==> src/rtl/noc_pkt_defs.sv <==
// Shared fabric packet definitions: flit type codes, header field map and address geometry.
// Optional INJ_HDR_PARITY_EN places even parity of header bits [24:0] in header bit 31.
package noc_pkt_defs;

    localparam int unsigned ADDR_W     = 6;
    localparam int unsigned GROUP_W    = 4;
    localparam int unsigned LEAF_W     = 2;
    localparam int unsigned LEN_W      = 5;
    localparam int unsigned SEQ_W      = 8;
    localparam int unsigned CNT_W      = 16;
    localparam int unsigned HDR_W      = 32;
    localparam int unsigned NUM_GROUPS = 8;

    localparam int unsigned DEST_LSB = 0;
    localparam int unsigned SRC_LSB  = 6;
    localparam int unsigned LEN_LSB  = 12;
    localparam int unsigned SEQ_LSB  = 17;
    localparam int unsigned PAR_BIT  = 31;

    typedef enum logic [1:0] {
        FLIT_BODY = 2'b00,
        FLIT_HEAD = 2'b01,
        FLIT_TAIL = 2'b10
    } flit_type_e;

    typedef enum logic [1:0] {
        ST_IDLE = 2'b00,
        ST_HEAD = 2'b01,
        ST_BODY = 2'b10
    } inj_state_e;

    // Assemble a head-flit header; unused upper bits stay zero.
    function automatic logic [HDR_W-1:0] build_hdr(
        input logic [ADDR_W-1:0] dest,
        input logic [ADDR_W-1:0] src,
        input logic [LEN_W-1:0]  len,
        input logic [SEQ_W-1:0]  seq
    );
        logic [HDR_W-1:0] h;
        h = '0;
        h[DEST_LSB +: ADDR_W] = dest;
        h[SRC_LSB  +: ADDR_W] = src;
        h[LEN_LSB  +: LEN_W]  = len;
        h[SEQ_LSB  +: SEQ_W]  = seq;
`ifdef INJ_HDR_PARITY_EN
        h[PAR_BIT] = ^h[SEQ_LSB+SEQ_W-1:0];
`else
        h[PAR_BIT] = 1'b0;
`endif
        return h;
    endfunction

endpackage

==> src/rtl/noc_dest_check.sv <==
// Combinational request legality check: destination group range, self-loop and length bounds.
module noc_dest_check
    import noc_pkt_defs::*;
#(
    parameter logic [GROUP_W-1:0] GROUP_ID  = 4'b0011,
    parameter logic [LEAF_W-1:0]  LEAF_ID   = 2'b00,
    parameter int unsigned        MAX_BEATS = 16
) (
    input  logic [ADDR_W-1:0] dest_i,
    input  logic [LEN_W-1:0]  len_i,
    output logic              valid_c
);

    logic [GROUP_W-1:0] group;
    logic               len_ok;
    logic               group_ok;
    logic               not_self;

    always_comb begin
        group    = dest_i[ADDR_W-1:LEAF_W];
        len_ok   = (len_i != '0) && (len_i <= LEN_W'(MAX_BEATS));
        group_ok = (group != '0) && (group <= GROUP_W'(NUM_GROUPS));
        not_self = (dest_i != {GROUP_ID, LEAF_ID});
        valid_c  = len_ok && group_ok && not_self;
    end

endmodule

==> src/rtl/leaf_pkt_injector.sv <==
// Leaf uplink injector: validates requests, frames head/body/tail flits, stamps source and sequence.
// Header parity in bit 31 is enabled by defining INJ_HDR_PARITY_EN.
module leaf_pkt_injector
    import noc_pkt_defs::*;
#(
    parameter logic [GROUP_W-1:0] GROUP_ID  = 4'b0011,
    parameter logic [LEAF_W-1:0]  LEAF_ID   = 2'b00,
    parameter int unsigned        DATA_W    = 32,
    parameter int unsigned        MAX_BEATS = 16
) (
    input  logic              clk,
    input  logic              rst_n,
    input  logic              req_valid,
    output logic              req_ready,
    input  logic [ADDR_W-1:0] req_dest,
    input  logic [LEN_W-1:0]  req_len,
    input  logic              beat_valid,
    output logic              beat_ready,
    input  logic [DATA_W-1:0] beat_data,
    output logic              flit_valid,
    input  logic              flit_ready,
    output logic [1:0]        flit_type,
    output logic [DATA_W-1:0] flit_data,
    output logic              err_pulse,
    output logic [CNT_W-1:0]  pkt_cnt
);

    inj_state_e         state_q, state_d;
    logic [HDR_W-1:0]   hdr_q, hdr_d;
    logic [LEN_W-1:0]   beats_left_q, beats_left_d;
    logic [SEQ_W-1:0]   seq_q, seq_d;
    logic [CNT_W-1:0]   pkt_cnt_q, pkt_cnt_d;
    logic               err_q, err_d;
    logic               req_ready_q;
    logic               req_ok_c;

    noc_dest_check #(
        .GROUP_ID  (GROUP_ID),
        .LEAF_ID   (LEAF_ID),
        .MAX_BEATS (MAX_BEATS)
    ) u_dest_check (
        .dest_i  (req_dest),
        .len_i   (req_len),
        .valid_c (req_ok_c)
    );

    always_ff @(posedge clk or negedge rst_n) begin
        if (!rst_n) begin
            state_q      <= ST_IDLE;
            hdr_q        <= '0;
            beats_left_q <= '0;
            seq_q        <= '0;
            pkt_cnt_q    <= '0;
            err_q        <= 1'b0;
            req_ready_q  <= 1'b0;
        end else begin
            state_q      <= state_d;
            hdr_q        <= hdr_d;
            beats_left_q <= beats_left_d;
            seq_q        <= seq_d;
            pkt_cnt_q    <= pkt_cnt_d;
            err_q        <= err_d;
            // Registered so the uplink handshake never reaches req_ready combinationally.
            req_ready_q  <= (state_d == ST_IDLE);
        end
    end

    always_comb begin
        state_d      = state_q;
        hdr_d        = hdr_q;
        beats_left_d = beats_left_q;
        seq_d        = seq_q;
        pkt_cnt_d    = pkt_cnt_q;
        err_d        = 1'b0;
        flit_valid   = 1'b0;
        flit_type    = FLIT_BODY;
        flit_data    = '0;
        beat_ready   = 1'b0;

        unique case (state_q)
            ST_IDLE: begin
                if (req_valid && req_ready_q) begin
                    if (req_ok_c) begin
                        hdr_d   = build_hdr(req_dest, {GROUP_ID, LEAF_ID}, req_len, seq_q);
                        state_d = ST_HEAD;
                    end else begin
                        err_d = 1'b1;
                    end
                end
            end
            ST_HEAD: begin
                flit_valid = 1'b1;
                flit_type  = FLIT_HEAD;
                flit_data  = DATA_W'(hdr_q);
                if (flit_ready) begin
                    beats_left_d = hdr_q[LEN_LSB +: LEN_W];
                    state_d      = ST_BODY;
                end
            end
            ST_BODY: begin
                // Zero-latency pass-through of payload beats to the uplink.
                flit_valid = beat_valid;
                beat_ready = flit_ready;
                flit_data  = beat_data;
                flit_type  = (beats_left_q == LEN_W'(1)) ? FLIT_TAIL : FLIT_BODY;
                if (beat_valid && flit_ready) begin
                    beats_left_d = beats_left_q - LEN_W'(1);
                    if (beats_left_q == LEN_W'(1)) begin
                        seq_d     = seq_q + SEQ_W'(1);
                        pkt_cnt_d = pkt_cnt_q + CNT_W'(1);
                        state_d   = ST_IDLE;
                    end
                end
            end
            default: state_d = ST_IDLE;
        endcase
    end

    assign req_ready = req_ready_q;
    assign err_pulse = err_q;
    assign pkt_cnt   = pkt_cnt_q;

endmodule

==> config.mk <==
export PLATFORM = asap7
export DESIGN_NAME = leaf_pkt_injector
export DESIGN_NICKNAME = d
export VERILOG_FILES = /design/src/rtl/noc_pkt_defs.sv /design/src/rtl/noc_dest_check.sv /design/src/rtl/leaf_pkt_injector.sv
export SDC_FILE = /design/constraint.sdc
export NUM_CORES = 1
export LEC_CHECK = 0
export BUFFER_PORTS_ARGS = -buffer_cell BUFx2_ASAP7_75t_R
export CAP_MARGIN = 25
export CORE_MARGIN = 3
export CORE_UTILIZATION = 53
export CORNER = BC
export DETAILED_ROUTE_END_ITERATION = 10
export PLACE_DENSITY_LB_ADDON = 0.05
export SYNTH_ARGS = -nofsm -noshare
export SYNTH_HDL_FRONTEND = slang
export SYNTH_SLANG_ARGS = --single-unit
==> constraint.sdc <==
# times in ps, capacitances in fF
create_clock -name clk -period 290 [get_ports clk]
set_input_delay 29 -clock clk [delete_from_list [all_inputs] [get_ports clk]]
set_output_delay 29 -clock clk [all_outputs]
set_load 0.5 [all_outputs]
==> asap7_excerpts/config.mk <==
# Excerpt of asap7/config.mk
# A value set with ?= is a default, which the design's own settings replace.
export DONT_USE_CELLS          = *x1p*_ASAP7* *xp*_ASAP7*
export DONT_USE_CELLS          += SDF* ICG*
export IO_PLACER_H             ?= M4
export IO_PLACER_V             ?= M5
export PLACE_DENSITY ?= 0.60
export MIN_ROUTING_LAYER       ?= M2
export MIN_CLK_ROUTING_LAYER   ?= M4
export MAX_ROUTING_LAYER       ?= M7
==> asap7_excerpts/tech.lef <==
# Excerpt of asap7/lef/asap7_tech_1x_201209.lef
LAYER M2
  TYPE ROUTING ;
  DIRECTION HORIZONTAL ;
  WIDTH 0.018 ;
  PITCH 0.045 0.036 ;
END M2
LAYER M3
  TYPE ROUTING ;
  DIRECTION VERTICAL ;
  PITCH 0.036 ;
  WIDTH 0.018 ;
END M3
LAYER M4
  TYPE ROUTING ;
  DIRECTION HORIZONTAL ;
  PITCH 0.048 ;
  WIDTH 0.024 ;
END M4
LAYER M5
  TYPE ROUTING ;
  DIRECTION VERTICAL ;
  PITCH 0.048 ;
  WIDTH 0.024 ;
END M5
LAYER M6
  TYPE ROUTING ;
  DIRECTION HORIZONTAL ;
  PITCH 0.064 ;
  WIDTH 0.032 ;
END M6
LAYER M7
  TYPE ROUTING ;
  DIRECTION VERTICAL ;
  PITCH 0.064 ;
  WIDTH 0.032 ;
  TYPE ROUTING ;
  DIRECTION VERTICAL ;
END M7
# Excerpt of asap7/lef/asap7sc7p5t_28_R_1x_220121a.lef
SITE asap7sc7p5t
  CLASS CORE ;
  SIZE 0.054 BY 0.270 ;
END asap7sc7p5t
==> asap7_excerpts/setRC.tcl <==
# Excerpt of asap7/setRC.tcl
# kohm/um and fF/um, for estimates until the routed wires are extracted.
set_layer_rc -layer M2 -resistance 4.62311E-02 -capacitance 1.84542E-01
set_layer_rc -layer M3 -resistance 3.63251E-02 -capacitance 1.53955E-01
set_layer_rc -layer M4 -resistance 2.03083E-02 -capacitance 1.89434E-01
set_layer_rc -layer M5 -resistance 1.93005E-02 -capacitance 1.71593E-01
set_layer_rc -layer M6 -resistance 1.18619E-02 -capacitance 1.76146E-01
set_layer_rc -layer M7 -resistance 1.25311E-02 -capacitance 1.47030E-01
set_wire_rc -signal -resistance 3.23151E-02 -capacitance 1.73323E-01
set_wire_rc -clock -resistance 5.13971E-02 -capacitance 1.44549E-01
==> asap7_excerpts/cells.lib <==
/* An excerpt, not the whole library; the values are those that the flow read. Cells: for some kinds
   of gate, the type with the most total area after synthesis (run 1). It also covers part of the
   worst setup path after synthesis (run 1). Delay tables are given for some arcs of that path, cut
   to the rows and columns near its slews and loads. Further tables are examples, with their first
   few index points only. All files have the units and conditions of the first. Everything else is
   left out. */
/* asap7/lib/NLDM/asap7sc7p5t_AO_RVT_FF_nldm_211120.lib.gz */
library (asap7sc7p5t_AO_RVT_FF_nldm_211120) {
  delay_model : table_lookup;
  capacitive_load_unit (1,ff);
  leakage_power_unit : "1pW";
  time_unit : "1ps";
  voltage_unit : "1V";
  nom_temperature : 0;
  nom_voltage : 0.77;
  operating_conditions (PVT_0P77V_0C) {
    process : 1;
    temperature : 0;
    voltage : 0.77;
  }
  cell (AO22x1_ASAP7_75t_R) {
    area : 0.13122;
    leakage_power () {
      value : 71.8776;
    }
    pin (Y) {
      direction : output;
      function : "(A1 * A2) + (B1 * B2)";
    }
    pin (A1) {
      direction : input;
      capacitance : 0.415121;
    }
    pin (A2) {
      direction : input;
      capacitance : 0.451093;
    }
    pin (B1) {
      direction : input;
      capacitance : 0.439486;
    }
    pin (B2) {
      direction : input;
      capacitance : 0.466129;
    }
  }
}
/* asap7/lib/NLDM/asap7sc7p5t_INVBUF_RVT_FF_nldm_220122.lib.gz */
library (asap7sc7p5t_INVBUF_RVT_FF_nldm_211120) {
  lu_table_template (delay_template_7x7_x1) {
    variable_1 : input_net_transition;
    variable_2 : total_output_net_capacitance;
  }
  cell (BUFx2_ASAP7_75t_R) {
    area : 0.0729;
    pin (Y) {
      direction : output;
      function : "A";
      timing () {
        related_pin : "A";
        timing_sense : positive_unate;
        timing_type : combinational;
        cell_fall (delay_template_7x7_x1) {
          index_1 ("10, 20, 40");
          index_2 ("2.88, 5.76, 11.52");
          values ( \
            "17.2451, 21.0313, 27.9712", \
            "20.3794, 24.1683, 31.066", \
            "25.2633, 29.1814, 36.1697" \
          );
        }
      }
    }
    pin (A) {
      direction : input;
      capacitance : 0.577042;
    }
  }
  cell (INVx1_ASAP7_75t_R) {
    area : 0.04374;
    leakage_power () {
      value : 32.6162;
    }
    pin (Y) {
      direction : output;
      function : "!A";
      timing () {
        related_pin : "A";
        timing_sense : negative_unate;
        timing_type : combinational;
        cell_rise (delay_template_7x7_x1) {
          index_1 ("20, 40, 80");
          index_2 ("1.44, 2.88, 5.76, 11.52");
          values ( \
            "11.5546, 16.0743, 23.6779, 38.7117", \
            "15.3862, 21.4407, 30.6086, 45.8807", \
            "20.7902, 28.861, 41.2033, 59.6935" \
          );
        }
      }
    }
    pin (A) {
      direction : input;
      capacitance : 0.683716;
    }
  }
}
/* asap7/lib/NLDM/asap7sc7p5t_SIMPLE_RVT_FF_nldm_211120.lib.gz */
library (asap7sc7p5t_SIMPLE_RVT_FF_nldm_250407) {
  lu_table_template (delay_template_7x7) {
    variable_1 : input_net_transition;
    variable_2 : total_output_net_capacitance;
  }
  cell (AND3x1_ASAP7_75t_R) {
    area : 0.08748;
    cell_leakage_power : 64.4823;
    leakage_power () {
      value : 64.4823;
    }
    pin (Y) {
      direction : output;
      function : "(A * B * C)";
    }
    pin (A) {
      direction : input;
      capacitance : 0.653322;
    }
    pin (B) {
      direction : input;
      capacitance : 0.612447;
    }
    pin (C) {
      direction : input;
      capacitance : 0.645417;
    }
  }
  cell (OR4x1_ASAP7_75t_R) {
    area : 0.10206;
    pin (Y) {
      direction : output;
      function : "(A) + (B) + (C) + (D)";
      timing () {
        related_pin : "B";
        timing_sense : positive_unate;
        timing_type : combinational;
        cell_fall (delay_template_7x7) {
          index_1 ("20, 40");
          index_2 ("0.72, 1.44");
          values ( \
            "26.8262, 29.6945", \
            "30.6761, 33.656" \
          );
        }
      }
    }
    pin (A) {
      direction : input;
      capacitance : 0.65693;
    }
    pin (B) {
      direction : input;
      capacitance : 0.613645;
    }
    pin (C) {
      direction : input;
      capacitance : 0.612334;
    }
    pin (D) {
      direction : input;
      capacitance : 0.630443;
    }
  }
  cell (XOR2x2_ASAP7_75t_R) {
    area : 0.16038;
    pin (Y) {
      direction : output;
      function : "(A * !B) + (!A * B)";
      timing () {
        related_pin : "B";
        timing_sense : non_unate;
        timing_type : combinational;
        cell_rise (delay_template_7x7) {
          index_1 ("10, 20");
          index_2 ("1.44, 2.88");
          values ( \
            "25.3921, 28.0178", \
            "28.3523, 30.9757" \
          );
        }
      }
    }
    pin (A) {
      direction : input;
      capacitance : 0.995826;
    }
    pin (B) {
      direction : input;
      capacitance : 1.08174;
    }
  }
}
/* asap7/lib/NLDM/asap7sc7p5t_SEQ_RVT_FF_nldm_220123.lib */
library (asap7sc7p5t_SEQ_RVT_FF_nldm_220123) {
  lu_table_template (delay_template_7x7) {
    variable_1 : input_net_transition;
    variable_2 : total_output_net_capacitance;
  }
  power_lut_template (passive_power_template_7x1) {
    variable_1 : input_transition_time;
  }
  cell (DFFASRHQNx1_ASAP7_75t_R) {
    area : 0.37908;
    leakage_power () {
      value : 190.671;
    }
    pin (QN) {
      direction : output;
      function : "IQN";
      timing () {
        related_pin : "CLK";
        timing_sense : non_unate;
        timing_type : rising_edge;
        cell_fall (delay_template_7x7) {
          index_1 ("5, 10, 20");
          index_2 ("0.72, 1.44, 2.88");
          values ( \
            "36.5224, 40.4407, 46.7566", \
            "38.0546, 41.9779, 48.2945", \
            "40.8568, 44.7739, 51.0991" \
          );
        }
      }
    }
    pin (CLK) {
      direction : input;
      capacitance : 0.503152;
      internal_power () {
        when : "(!D * !RESETN * !SETN * !QN)";
        rise_power (passive_power_template_7x1) {
          index_1 ("5, 10, 20");
          values ( \
            "0.3345, 0.32966, 0.324972" \
          );
        }
      }
    }
    pin (D) {
      direction : input;
      capacitance : 0.623429;
    }
    pin (RESETN) {
      direction : input;
      capacitance : 0.802909;
    }
    pin (SETN) {
      direction : input;
      capacitance : 1.16446;
    }
    ff (IQN,IQNN) {
      clear : "!SETN";
      clocked_on : "CLK";
      next_state : "!D";
      preset : "!RESETN";
    }
  }
}
# After elaboration in Yosys (flattened, before gate mapping)
# Index checks and enable logic that the tools add are counted.
dict set report classes {
  eq_ne 6
  addsub 3
  magnitude_cmp 2
  reduce_logical 14
  mux 17
}
# cell n
set op_table {}
lappend op_table {{$pmux 32 s2} 1}
lappend op_table {{$add 16x1->16 const B} 1}
lappend op_table {{$mux 2} 6}
lappend op_table {{$mux 5} 2}
lappend op_table {{$pmux 5 s2} 1}
lappend op_table {{$reduce_and 3->1} 3}
lappend op_table {{$add 8x1->8 const B} 1}
lappend op_table {{$logic_and 1x1->1} 6}
lappend op_table {{$ne 6x4->1 const B} 1}
lappend op_table {{$pmux 2 s3} 1}
lappend op_table {{$eq 5x1->1 const B} 1}
lappend op_table {{$le 5x5->1 const B} 1}
lappend op_table {{$reduce_bool 5->1} 1}
lappend op_table {{$sub 5x1->5 const B} 1}
lappend op_table {{$le 4x4->1 const B} 1}
lappend op_table {{$logic_not 2->1} 2}
lappend op_table {{$mux 1} 4}
lappend op_table {{$ne 2x2->1 const B} 2}
lappend op_table {{$pmux 2 s2} 1}
lappend op_table {{$reduce_bool 4->1} 1}
lappend op_table {{$eq 2x1->1 const B} 1}
lappend op_table {{$eq 2x2->1 const B} 1}
lappend op_table {{$pmux 1 s2} 1}
lappend op_table {{$reduce_bool 2->1} 1}
dict set report word_totals {
  regBits 54
  input_bits 48
  output_inout_bits 54
}

# Depth between registers and ports, before layout
# Gate-level depths: netlist (run 1).
dict set report logic_depth {
  depth_word 8
  depth_mapped 8
  mapped_depth_nobuf 6
}

# Cells and area by module
# Synthesis (run 1) repeated with hierarchy kept, for this count alone.
dict set report unflattened {
  hier_cells 288
  area_unflattened_um2 42.340
}
# mod seq_area_each_um2 instances area_each_um2 cells_each
set by_module_without_submodules {}
lappend by_module_without_submodules {leaf_pkt_injector 20.091 1 41.218 279}
lappend by_module_without_submodules {noc_dest_check 0.000 1 1.123 9}

# Worst setup path before layout (run 1)
# OpenSTA, ideal clock, no wires.
dict set report synth_path {
  kind {register to register}
  from {register state_q[1]}
  to {register seq_q[7]}
  slack_ps 74.9
  path_stages_with_launch 8
  setup_time_ps 14.7
  required_time_ps 275.3
  arrival_time_ps 200.5
  period_less_slack_ps 215.1
  n_path_buf 2
  cell_sequence {DFFASRHQNx1 > INVx1 > NAND2x1 > BUFx2 > OR4x1 > BUFx3 > OR5x1 > XOR2x2}
}
dict set report synth_via {
  elab_chain_len 2
}
# item line_no
set synth_rtl {}
lappend synth_rtl {{start, declared} leaf_pkt_injector.sv:28} ;# inj_state_e state_q, state_d;
lappend synth_rtl {{start signal, assigned} leaf_pkt_injector.sv:57} ;# state_q <= state_d;
lappend synth_rtl {{$eq 2x2->1} leaf_pkt_injector.sv:80} ;# unique case (state_q)
lappend synth_rtl {{$reduce_and 3->1 (no source line)} n/a}
lappend synth_rtl {{end signal, assigned} leaf_pkt_injector.sv:60} ;# seq_q <= seq_d;
lappend synth_rtl {{end, declared} leaf_pkt_injector.sv:31} ;# logic [SEQ_W-1:0] seq_q, seq_d;
# No other way between the ends.
# A chain may end at the register's enable or synchronous reset.

# Final worst setup path (run 1)
dict set report layout_path {
  from {register state_q[1]}
  to {output flit_data[21]}
}
dict set report layout_via {
  elab_chain_len 2
  elab_cells_between_ends 3
}
# item line_no
set layout_rtl {}
lappend layout_rtl {{$eq 2x2->1 / $eq 2x1->1 (equally long branches)} leaf_pkt_injector.sv:80}
lappend layout_rtl {{$pmux 32 s2 (*)} leaf_pkt_injector.sv:80}
lappend layout_rtl {{end, declared} leaf_pkt_injector.sv:23} ;# output logic [DATA_W-1:0] flit_data,
# Every way passes the cells marked *; elsewhere a longest branch is shown, timed or not.

# Use of the excerpt's cells after synthesis (run 1)
# lib_cell n total_area_um2
set synth_cell_usage {}
lappend synth_cell_usage {DFFASRHQNx1 53 20.091}
lappend synth_cell_usage {AND3x1 35 3.062}
lappend synth_cell_usage {AO22x1 19 2.493}
lappend synth_cell_usage {INVx1 46 2.012}
lappend synth_cell_usage {BUFx2 18 1.312}
lappend synth_cell_usage {OR4x1 12 1.225}
lappend synth_cell_usage {XOR2x2 7 1.123}
lappend synth_cell_usage {{types not in the excerpt (24)} 104 11.314}
lappend synth_cell_usage {total 294 42.632}

# Worst setup path after synthesis (run 1), arc by arc
# OpenSTA, ideal clock, no wires.
dict set report synth_path_start {
  kind {register to register}
  launch_clock_arrival_ps 0.0
}
# lib_cell arc edges in_slew_ps fanout output_load_fF arc_delay_ps t_out_ps
set synth_path_arcs {}
lappend synth_path_arcs {DFFASRHQNx1 {CLK -> QN} {rise -> fall} 0.0 3 2.39 43.1 43.1}
lappend synth_path_arcs {INVx1 {A -> Y} {fall -> rise} 24.2 6 4.18 20.8 63.8}
lappend synth_path_arcs {NAND2x1 {A -> Y} {rise -> fall} 29.4 2 1.19 9.7 73.5}
lappend synth_path_arcs {BUFx2 {A -> Y} {fall -> fall} 11.5 10 7.12 23.1 96.6}
lappend synth_path_arcs {OR4x1 {B -> Y} {fall -> fall} 20.6 1 0.69 26.8 123.4}
lappend synth_path_arcs {BUFx3 {A -> Y} {fall -> fall} 9.9 7 5.77 18.1 141.5}
lappend synth_path_arcs {OR5x1 {D -> Y} {fall -> fall} 12.8 1 1.08 34.0 175.5}
lappend synth_path_arcs {XOR2x2 {B -> Y} {fall -> rise} 13.6 1 0.62 25.0 200.5}
dict set report synth_path_end {
  arrival_time_ps 200.5
  required_time_ps 275.3
  slack_ps 74.9
}

==> results of run 1 <==
[cells in the mapped netlist]
cell and number:
DFFASRHQNx1 53, INVx1 46, AND3x1 35, AO22x1 19, AO21x1 18, BUFx2 18, OR4x1 12, AND2x2 9
AOI21x1 9, NAND2x1 9, OR3x1 9, OAI21x1 8, OA21x2 7, XOR2x2 7, XNOR2x1 6, XNOR2x2 6
NOR2x1 3, AOI211x1 2, BUFx6f 2, OAI22x1 2, OR2x2 2, OR3x2 2, OR5x1 2, AND4x1 1
AO32x1 1, BUFx3 1, OA211x2 1, OA22x2 1, OR3x4 1, OR4x2 1, TIEHIx1 1
[cell type report]
type | instances | area share, %
flip-flops and latches | 53 | 37.5
multi-input cells | 173 | 35.0
repair buffers | 108 | 14.8
tie cells | 53 | 4.32
inverters | 46 | 3.75
well taps | 64 | 3.48
clock buffers | 7 | 1.14
[flip-flops by register name, summed over array words and instances (netlist names)]
register	flops
state_q	2
err_pulse	1
req_ready	1
pkt_cnt	16
beats_left_q	5
seq_q	8
hdr_q	20
[cell families after synthesis]
| kind of cell | after synthesis |
|---|---|
| simple gates | 86 |
| compound gates | 68 |
| buf+inv | 67 |
| flops | 53 |
| xor+xnor | 19 |
| other cells | 1 |
[critical path, delay by kind of cell (launching register included)]
kind,cells,cell delay [ps]
compound gates,1,31
buf+inv,3,48
flops,1,52
simple gates,1,42
[worst min-delay path by stage]
stage	startpoint	to	slack [ps]	cells after the start
after global placement	hdr_q[9]	hdr_q[9]	39	1
final	req_len[2]	hdr_q[14]	5	3
after detailed placement	hdr_q[9]	hdr_q[9]	39	1
after global routing	req_len[1]	hdr_q[13]	2	3
after CTS	req_len[2]	hdr_q[14]	5	3
after floorplan	rst_n	beats_left_q[0]	12	0
[per-stage QoR]
stage | setup slack, ps | std cells | cell area, um^2 | util, % | total power [mW]
2_1_floorplan | 74.9 | 346 | 44.9 | - | 0.842
3_3_place_gp | 63.6 | 495 | 52.9 | 68.7 | 0.975
3_5_place_dp | 60.7 | 495 | 52.9 | 68.7 | 0.982
4_1_cts | 38.1 | 504 | 53.6 | 69.7 | 1.10
5_1_grt | 22.6 | 504 | 53.6 | 69.7 | 1.14
6_report | 39.0 | 504 | 53.6 | 69.7 | 1.09
[power by group through the flow]
stage                     Sequential (mW)  Combinational (mW)  Clock, mW
after floorplan                     0.465               0.377          0
after global placement              0.479               0.496          0
after detailed placement            0.482               0.501          0
after CTS                           0.473               0.503      0.127
after global routing                0.480               0.527      0.136
final                               0.473               0.496      0.125
[layer usage]
metal  part of all wire (%)  global-route usage [%]
M4                       11                    3.00
M7                        0                       0
M5                      9.5                    3.17
M3                       45                    10.4
M6                        0                       0
M2                       34                    11.1
==> impl_metrics.sql, run 1 <==
INSERT INTO impl_metrics (metric_group, metric, value, unit) VALUES
('outcome', 'result_of_the_run', 'finished clean', ''),
('synth', 'ys_seq_elements', '53', ''),
('cells_and_area', 'design.final.nets', '488', ''),
('sta', 'fin_setup_tns', '0', 'ps'),
('clocking', 'numCtsBuffers', '5', ''),
('synth', 'netlist.top_cell.by_area', 'DFFASRHQNx1', ''),
('worst_setup_path', 'crit_type', 'reg -> out', ''),
('floorplanning', 'num_rows', '32', ''),
('clocking', 'post_cts_hold_buffer_count', '2', ''),
('routing', 'drc', '0', ''),
('power', 'p_clk_share', '11.5', '%'),
('synth', 'yosys.area_share.simple', '18.5', '%'),
('cells_and_area', 'layout_common_cells', 'BUFx2, DFFASRHQNx1, TIEHIx1', ''),
('power', 'p_seq_share', '43.2', '%'),
('sta', 'timing.final.crit_share', '86.5', '%'),
('sta', 'timing.final.crit_period', '251', 'ps'),
('routing', 'detail_route.wl_per_cell', '2.14', 'um'),
('worst_setup_path', 'timing.critical_path.from', 'state_q[1]', ''),
('worst_setup_path', 'timing.rr.start', 'beats_left_q[0]', ''),
('power', 'netSwitchingPower', '401', 'uW'),
('routing', 'first_pass_iters', '4', ''),
('synth', 'synthAdderAreaFrac', '0', '%'),
('synth', 'netlist.area_leader.share', '47.1', '%'),
('grt', 'grtUsageTotal', '5.62', '%'),
('sta', 'maxClockFrequency', '3980', 'MHz'),
('routing', 'm2_length', '363', 'um'),
('floorplanning', 'start_util', '55.4', '%'),
('sta', 'hold_slack', '5.24', 'ps'),
('synth', 'synth_compound_gate_area_share', '18.3', '%'),
('cells_and_area', 'diodes', '0', ''),
('clocking', 'cts_resized', '0', ''),
('sta', 'timing_max_transition_violations_final', '0', ''),
('worst_setup_path', 'critical_path_required', '261', 'ps'),
('routing', 'wl_m3', '487', 'um'),
('cells_and_area', 'area.sequential', '20.1', 'um^2'),
('power', 'power.share.combinational', '45.3', '%'),
('grt', 'first_global_vias', '3045', ''),
('clocking', 'numClockSinks', '53', ''),
('worst_setup_path', 'worstSetupEndpointType', 'output pin', ''),
('cells_and_area', 'mostFrequentLayoutCell', 'BUFx2', ''),
('floorplanning', 'die-width', '15.0', 'um'),
('grt', 'global_route_wire_length_before_repair', '1630', 'um'),
('worst_setup_path', 'worstReg2RegEnd', 'seq_q[7]', ''),
('worst_setup_path', 'cp-start-kind', 'flip-flop', ''),
('worst_setup_path', 'r2r_slack', '56', 'ps'),
('worst_setup_path', 'endpoint', 'flit_data[21]', ''),
('synth', 'synthesis.area_per_instance', '0.145', 'um^2'),
('power', 'internal_power', '693', 'uW'),
('routing', 'm4WireLength', '124', 'um'),
('clocking', 'ctsRootBufferMaster', 'BUFx2', ''),
('worst_setup_path', 'arrival', '222', 'ps'),
('floorplanning', 'die_height', '15.0', 'um'),
('synth', 'synth.area.top_cells', 'DFFASRHQNx1, AND3x1, AO22x1', ''),
('grt', 'global_route.overflow_total', '0', ''),
('floorplanning', 'design.core.area', '77.0', 'um^2'),
('power', 'static-leakage-power', '26.3', 'nW'),
('routing', 'routed_via_count', '3259', ''),
('placed_design', 'finalWeightedCongestion', '0.532', ''),
('sta', 'worst_slew_margin_rel', '38.2', '%'),
('cells_and_area', 'fill_cells', '470', ''),
('worst_setup_path', 'top_fanout_value_on_the_critical_path', '28', ''),
('worst_setup_path', 'cp_slowest_cell', 'DFFASRHQNx1', ''),
('placed_design', 'io_buffers', '101', ''),
('synth', 'seq_area_frac_synth', '47.1', '%'),
('synth', 'post_synth_num_cell_types', '31', ''),
('power', 'power-per-cell-area', '20400', 'nW/um^2'),
('cells_and_area', 'layout-drive-gt1-share', '34.5', '%'),
('sta', 'hold_violations', '0', ''),
('worst_setup_path', 'crit_path_cell_trace', 'INVx1 -> BUFx3 -> AND2x2 -> AO22x1 -> BUFx2', ''),
('synth', 'post_synthesis_instance_area', '42.6', 'um^2'),
('sta', 'setup_viols_final', '0', '');
(Power assumes the default switching activity.)
==> run 2, diff against run 1 <==
Clock period 290 ps to 250 ps, I/O delays scaled along.
==> run 2 against run 1 <==
Against the previous run: total power is 18% higher; worst hold slack lost 3.3 ps; core utilization rose by 0.68 points; register-to-register slack got worse by 42 ps.
==> impl_metrics.sql, run 2 (synthesized netlist as in run 1, its figures left out) <==
INSERT INTO impl_metrics (metric_group, metric, value, unit) VALUES
('clocking', 'insertion_delay', '43', 'ps'),
('clocking', 'cts-htree-levels', '2', ''),
('clocking', 'cts_setup_buffers', '0', ''),
('placed_design', 'place.detailed.hpwl', '879', 'um'),
('cells_and_area', 'layout.core_utilization', '70.4', '%'),
('floorplanning', 'start_util', '55.4', '%'),
('worst_setup_path', 'crit_type', 'reg -> reg', ''),
('floorplanning', 'die-width', '15.0', 'um'),
('cells_and_area', 'largest_register_ffs', '20', ''),
('floorplanning', 'num_rows', '32', ''),
('clocking', 'numClockSinks', '53', ''),
('floorplanning', 'design.core.area', '77.0', 'um^2'),
('sta', 'finalWorstSetupSlack', '14.6', 'ps'),
('sta', 'setup_viols_final', '0', ''),
('sta', 'timing.final.crit_period', '235', 'ps'),
('outcome', 'result_of_the_run', 'finished clean', ''),
('clocking', 'tritoncts', 'done', ''),
('grt', 'use_m2', '12.0', '%'),
('sta', 'timing.final.crit_share', '94.2', '%'),
('worst_setup_path', 'timing.rr.start', 'beats_left_q[1]', ''),
('grt', 'grt_start_max_net_pins', '54', ''),
('clocking', 'ctsRootBufferMaster', 'BUFx2', ''),
('clocking', 'ctsLongestPathBuffers', '2', ''),
('cells_and_area', 'diodes', '0', ''),
('cells_and_area', 'layout_common_cells', 'BUFx2, DFFASRHQNx1, TIEHIx1', ''),
('clocking', 'numCtsBuffers', '5', ''),
('worst_setup_path', 'arrival', '265', 'ps'),
('power', 'static-leakage-power', '26.8', 'nW'),
('grt', 'groute.layer.m4.usage', '2.68', '%'),
('routing', 'postRouteWirelength', '1090', 'um'),
('routing', 'detail_route.wl_per_cell', '2.15', 'um'),
('worst_setup_path', 'critical_path_required', '280', 'ps'),
('routing', 'route.antenna.remaining_nets', '0', ''),
('routing', 'routed_via_count', '3228', ''),
('run', 'max_cap_viol_count', '0', ''),
('cells_and_area', 'design.final.nets', '493', ''),
('worst_setup_path', 'cp-start-kind', 'flip-flop', ''),
('cells_and_area', 'fill_cells', '438', ''),
('clocking', 'worst_setup_hold_path_clk_slew', '33', 'ps'),
('worst_setup_path', 'top_fanout_value_on_the_critical_path', '7', ''),
('grt', 'm3_usage', '10.6', '%'),
('cells_and_area', 'layout-area-overhead-vs-synth', '27.1', '%'),
('routing', 'detail_route.iter0.violations', '105', ''),
('cells_and_area', 'layout-drive-gt1-share', '35.3', '%'),
('grt', 'grtUsageTotal', '5.79', '%'),
('worst_setup_path', 'reg2reg_depth', '5', ''),
('worst_setup_path', 'worstReg2RegEnd', 'seq_q[7]', ''),
('cells_and_area', 'mostFrequentLayoutCell', 'BUFx2', ''),
('power', 'power.ir.vdd_worst', '5.87', 'mV'),
('power', 'power-per-cell-area', '23900', 'nW/um^2'),
('grt', 'global_route_wire_length_before_repair', '1690', 'um'),
('min_path', 'hp-start', 'req_dest[0]', ''),
('routing', 'first_pass_iters', '4', ''),
('grt', 'global_route.overflow_total', '0', ''),
('placed_design', 'placement.setup.worst_slack', '21.8', 'ps'),
('min_path', 'hold_path_class', 'in -> reg', ''),
('sta', 'setup_repair_after_global_routing_missed_its_margin', 'false', ''),
('floorplanning', 'dieArea', '224', 'um^2'),
('min_path', 'whs_endpoint', 'hdr_q[0]', ''),
('sta', 'timing_max_transition_violations_final', '0', ''),
('placed_design', 'io_buffers', '101', ''),
('grt', 'first_global_vias', '3053', ''),
('min_path', 'hold-path-cell-count', '3', ''),
('worst_setup_path', 'r2r_slack', '15', 'ps'),
('grt', 'layer_carrying_the_most_global_route_usage', 'M2', ''),
('routing', 'drc', '0', ''),
('sta', 'finalClockSkew', '4.16', 'ps'),
('placed_design', 'placedInstanceArea', '53.1', 'um^2'),
('worst_setup_path', 'worstSetupEndpointType', 'flip-flop', ''),
('placed_design', 'finalWeightedCongestion', '0.537', ''),
('sta', 'worst_slew_margin_rel', '41.6', '%'),
('sta', 'worst_pin_slew', '187', 'ps'),
('cells_and_area', 'design_area_final', '54.2', 'um^2'),
('floorplanning', 'num_io_pins', '102', ''),
('sta', 'hold_violations', '0', ''),
('floorplanning', 'die_height', '15.0', 'um'),
('sta', 'fin_setup_tns', '0', 'ps'),
('sta', 'maxClockFrequency', '4250', 'MHz'),
('routing', 'detail_route.vias_per_cell', '6.34', ''),
('cells_and_area', 'top_register', 'hdr_q', '');
run 2: cell count changes in the layout (fill, tap and decap cells not counted):
cell,change
INVx3,+1
BUFx12,+1
BUFx8,-1
BUFx3,+3
AND2x2,-1
BUFx2,+1
AND2x4,+1
run 2: area by class of cell:
type	instances	area [um^2]	area share (%)
clock inverter	1	0.0729	0.135
tap	64	1.87	3.45
multi-input combinational	173	18.9	34.8
timing repair buffer	113	8.35	15.4
sequential	53	20.1	37.1
inverter	46	2.01	3.71
clock buffer	6	0.598	1.10
tie	53	2.32	4.28
run 2: timing repair:
action                                  4_1_cts  5_1_grt
resized for setup                             0        1
endpoints found under the setup margin        0       19
endpoints found under the hold margin         4        0
hold buffers                                  4        0
run 2: worst max-delay path, cell delays in order, from the launching register on:
cell and delay [ps]:
DFFASRHQNx1 54, INVx1 13, OR5x1 43, OR4x1 47, OR5x1 39, XOR2x2 26
run 2: power by group:
part	internal [mW]	total (mW)	switching (mW)	leakage [nW]
Sequential	0.453	0.543	0.0894	6.24
Combinational	0.310	0.596	0.286	20.1
Clock	0.0571	0.156	0.0989	0.495
Total	0.820	1.29	0.474	26.8
run 2: how the worst max path moves through the flow:
stage               cells after the start            end             from
floorplan                               7       seq_q[7]       state_q[1]
global placement                        5       seq_q[7]  beats_left_q[1]
detailed placement                      5       seq_q[7]  beats_left_q[1]
CTS                                     5  flit_data[24]       state_q[1]
global route                            5    pkt_cnt[12]       pkt_cnt[1]
finish                                  5       seq_q[7]  beats_left_q[1]
run 2: metal layers:
layer  part of all wire [%]  vias up  wire [um]
M5                      8.9        0         97
M3                       45      216        488
M2                       35     1713        386
M6                        0        0          0
M7                        0        -          0
M1                        -     1230          -
M4                       11       69        119
run 2: per-stage QoR:
| step | hold slack (ps) | total power, mW | cells |
|---|---|---|---|
| 2_1_floorplan | 8.10 | 0.977 | 346 |
| 3_3_place_gp | 38.1 | 1.14 | 498 |
| 3_5_place_dp | 38.5 | 1.15 | 498 |
| 4_1_cts | 0.503 | 1.30 | 509 |
| 5_1_grt | 0.167 | 1.35 | 509 |
| 6_report | 1.94 | 1.29 | 509 |
==> run 3, diff against run 2 <==
==> constraint.sdc (replaced) <==
# times in ps, capacitances in fF
create_clock -name clk -period 250 [get_ports clk]
set_input_delay 37.5 -clock clk [delete_from_list [all_inputs] [get_ports clk]]
set_output_delay 37.5 -clock clk [all_outputs]
set_load 0.5 [all_outputs]
==> run 3 against run 2 <==
Against the previous run: cell area up 0.30%; fmax down 1.1%; die area unchanged; via count grew 1.7%; highest routed layer unchanged.
==> impl_metrics.sql, run 3 (synthesized netlist as in run 1, its figures left out) <==
INSERT INTO impl_metrics (metric_group, metric, value, unit) VALUES
('outcome', 'result_of_the_run', 'finished clean', ''),
('placed_design', 'finalWeightedCongestion', '0.523', ''),
('worst_setup_path', 'top_fanout_value_on_the_critical_path', '15', ''),
('cells_and_area', 'mostFrequentLayoutCell', 'BUFx2', ''),
('power', 'static-leakage-power', '27.3', 'nW'),
('floorplanning', 'num_rows', '32', ''),
('clocking', 'ctsLongestPathBuffers', '2', ''),
('grt', 'grtUsageTotal', '5.76', '%'),
('run', 'max_cap_viol_count', '0', ''),
('routing', 'routed_via_count', '3283', ''),
('placed_design', 'io_buffers', '101', ''),
('routing', 'first_pass_iters', '4', ''),
('clocking', 'worst_setup_hold_path_clk_slew', '35', 'ps'),
('worst_setup_path', 'cp-start-kind', 'flip-flop', ''),
('sta', 'timing.final.crit_share', '95.2', '%'),
('sta', 'worst_slew_margin_rel', '43.3', '%'),
('cells_and_area', 'diodes', '0', ''),
('sta', 'finalClockSkew', '4.53', 'ps'),
('cells_and_area', 'top_register', 'hdr_q', ''),
('worst_setup_path', 'cp_slowest_cell', 'DFFASRHQNx1', ''),
('routing', 'wl_m3', '488', 'um'),
('sta', 'fin_setup_tns', '0', 'ps'),
('clocking', 'numCtsBuffers', '5', ''),
('clocking', 'insertion_delay', '43', 'ps'),
('clocking', 'ctsRootBufferMaster', 'BUFx2', ''),
('clocking', 'tritoncts', 'done', ''),
('min_path', 'hold_path_class', 'in -> reg', ''),
('sta', 'setup_repair_after_global_routing_missed_its_margin', 'false', ''),
('clocking', 'numClockSinks', '53', ''),
('cells_and_area', 'layout-area-overhead-vs-synth', '27.4', '%'),
('grt', 'first_global_vias', '3111', ''),
('grt', 'grt_start_max_net_pins', '54', ''),
('sta', 'setup_viols_final', '0', ''),
('routing', 'route.antenna.remaining_nets', '0', ''),
('clocking', 'post_cts_hold_buffer_count', '0', ''),
('worst_setup_path', 'crit_path_cell_trace', 'INVx1 -> BUFx3 -> AND2x6 -> AO22x1 -> BUFx2', ''),
('worst_setup_path', 'critical_path_required', '213', 'ps'),
('floorplanning', 'dieArea', '224', 'um^2'),
('routing', 'detail_route.wl_per_cell', '2.14', 'um'),
('cells_and_area', 'largest_register_ffs', '20', ''),
('worst_setup_path', 'worst_path_largest_cell_delay', '53', 'ps'),
('routing', 'postRouteWirelength', '1090', 'um'),
('routing', 'm4WireLength', '132', 'um'),
('grt', 'global_route_wire_length_before_repair', '1680', 'um'),
('worst_setup_path', 'crit_type', 'reg -> out', ''),
('sta', 'timing_max_transition_violations_final', '0', ''),
('routing', 'detail_route.vias_per_cell', '6.44', ''),
('cells_and_area', 'design_area_final', '54.3', 'um^2'),
('cells_and_area', 'design.final.nets', '493', ''),
('floorplanning', 'design.core.area', '77.0', 'um^2'),
('sta', 'hold_violations', '0', ''),
('placed_design', 'placedInstanceArea', '53.2', 'um^2'),
('floorplanning', 'start_util', '55.4', '%'),
('power', 'power-per-cell-area', '23800', 'nW/um^2'),
('worst_setup_path', 'worstSetupEndpointType', 'output pin', ''),
('clocking', 'cts-htree-levels', '2', ''),
('power', 'power.ir.vdd_worst', '6.66', 'mV'),
('sta', 'worst_pin_slew', '181', 'ps'),
('placed_design', 'place.detailed.hpwl', '873', 'um'),
('routing', 'm2_length', '356', 'um'),
('floorplanning', 'num_io_pins', '102', ''),
('cells_and_area', 'layout-drive-gt1-share', '35.4', '%'),
('cells_and_area', 'layout_common_cells', 'BUFx2, DFFASRHQNx1, TIEHIx1', ''),
('sta', 'maxClockFrequency', '4200', 'MHz'),
('grt', 'global_route.overflow_total', '0', ''),
('sta', 'timing.final.crit_period', '238', 'ps'),
('routing', 'detail_route.iter0.violations', '90', ''),
('worst_setup_path', 'arrival', '200', 'ps'),
('floorplanning', 'die_height', '15.0', 'um'),
('routing', 'drc', '0', ''),
('floorplanning', 'die-width', '15.0', 'um');
run 3: changes by cell type in the layout (fill, tap and decap cells not counted), sizes merged:
| cell | previous run | this run |
|---|---|---|
| AND2 | 9 | 10 |
run 3: per-stage QoR:
stage          hold slack (ps)  setup slack [ps]  total power, mW  instances  util [%]
2_1_floorplan             20.6              34.9            0.977        346         -
3_3_place_gp              38.5              27.5             1.14        498      69.1
3_5_place_dp              38.4              24.4             1.15        498      69.1
4_1_cts                   3.70              4.74             1.29        506      70.0
5_1_grt                   2.00              1.23             1.35        510      70.6
6_report                  5.30              12.0             1.30        510      70.6
run 3: layout make-up:
class | instances | area (um^2)
Clock buffer | 7 | 0.510
Tie cell | 53 | 2.32
Timing Repair Buffer | 112 | 8.41
Clock inverter | 1 | 0.0875
Inverter | 46 | 2.01
Multi-Input combinational cell | 174 | 19.0
Sequential cell | 53 | 20.1
Tap cell | 64 | 1.87
Fill cell | 442 | 22.7
run 3: final timing paths:
path / startpoint / endpoint / depth (start not counted) / slack, ps
min in group asynchronous: rst_n / hdr_q[5] / 1 / 18
worst min-delay path: flit_ready / state_q[0] / 2 / 5
max in group asynchronous: rst_n / hdr_q[9] / 1 / 190
worst max register to register: beats_left_q[1] / seq_q[7] / 5 / 19
worst min register to register: hdr_q[9] / hdr_q[9] / 1 / 39
worst max-delay path: state_q[1] / flit_data[18] / 5 / 12
run 3: what timing repair did:
item                                    in CTS  in global routing
gates cloned                                 0                  1
gates resized for setup                      1                  3
endpoints found under the setup margin      21                 21
setup buffers                                0                  3
pin swaps                                    0                  1
run 3: metal layers:
layer,track usage [%],share of wire [%],vias up
M1,-,-,1229
M2,11.4,33,1731
M3,10.6,45,244
M4,2.81,12,79
M5,3.64,11,0
M6,0,0,0
M7,0,0,-
run 3: worst max-delay path: cells and delay by family (launching register included):
family,cells,cell delay (ps)
and+or+nand+nor,1,25
buffers and inverters,3,50
AOI/OAI and AO/OA,1,22
DFF,1,53
run 3: power breakdown:
group,internal [mW],switching (mW),total (mW),leakage [nW]
combinational,0.322,0.290,0.612,20.7
clock,0.0404,0.101,0.141,0.370
sequential,0.453,0.0881,0.542,6.24
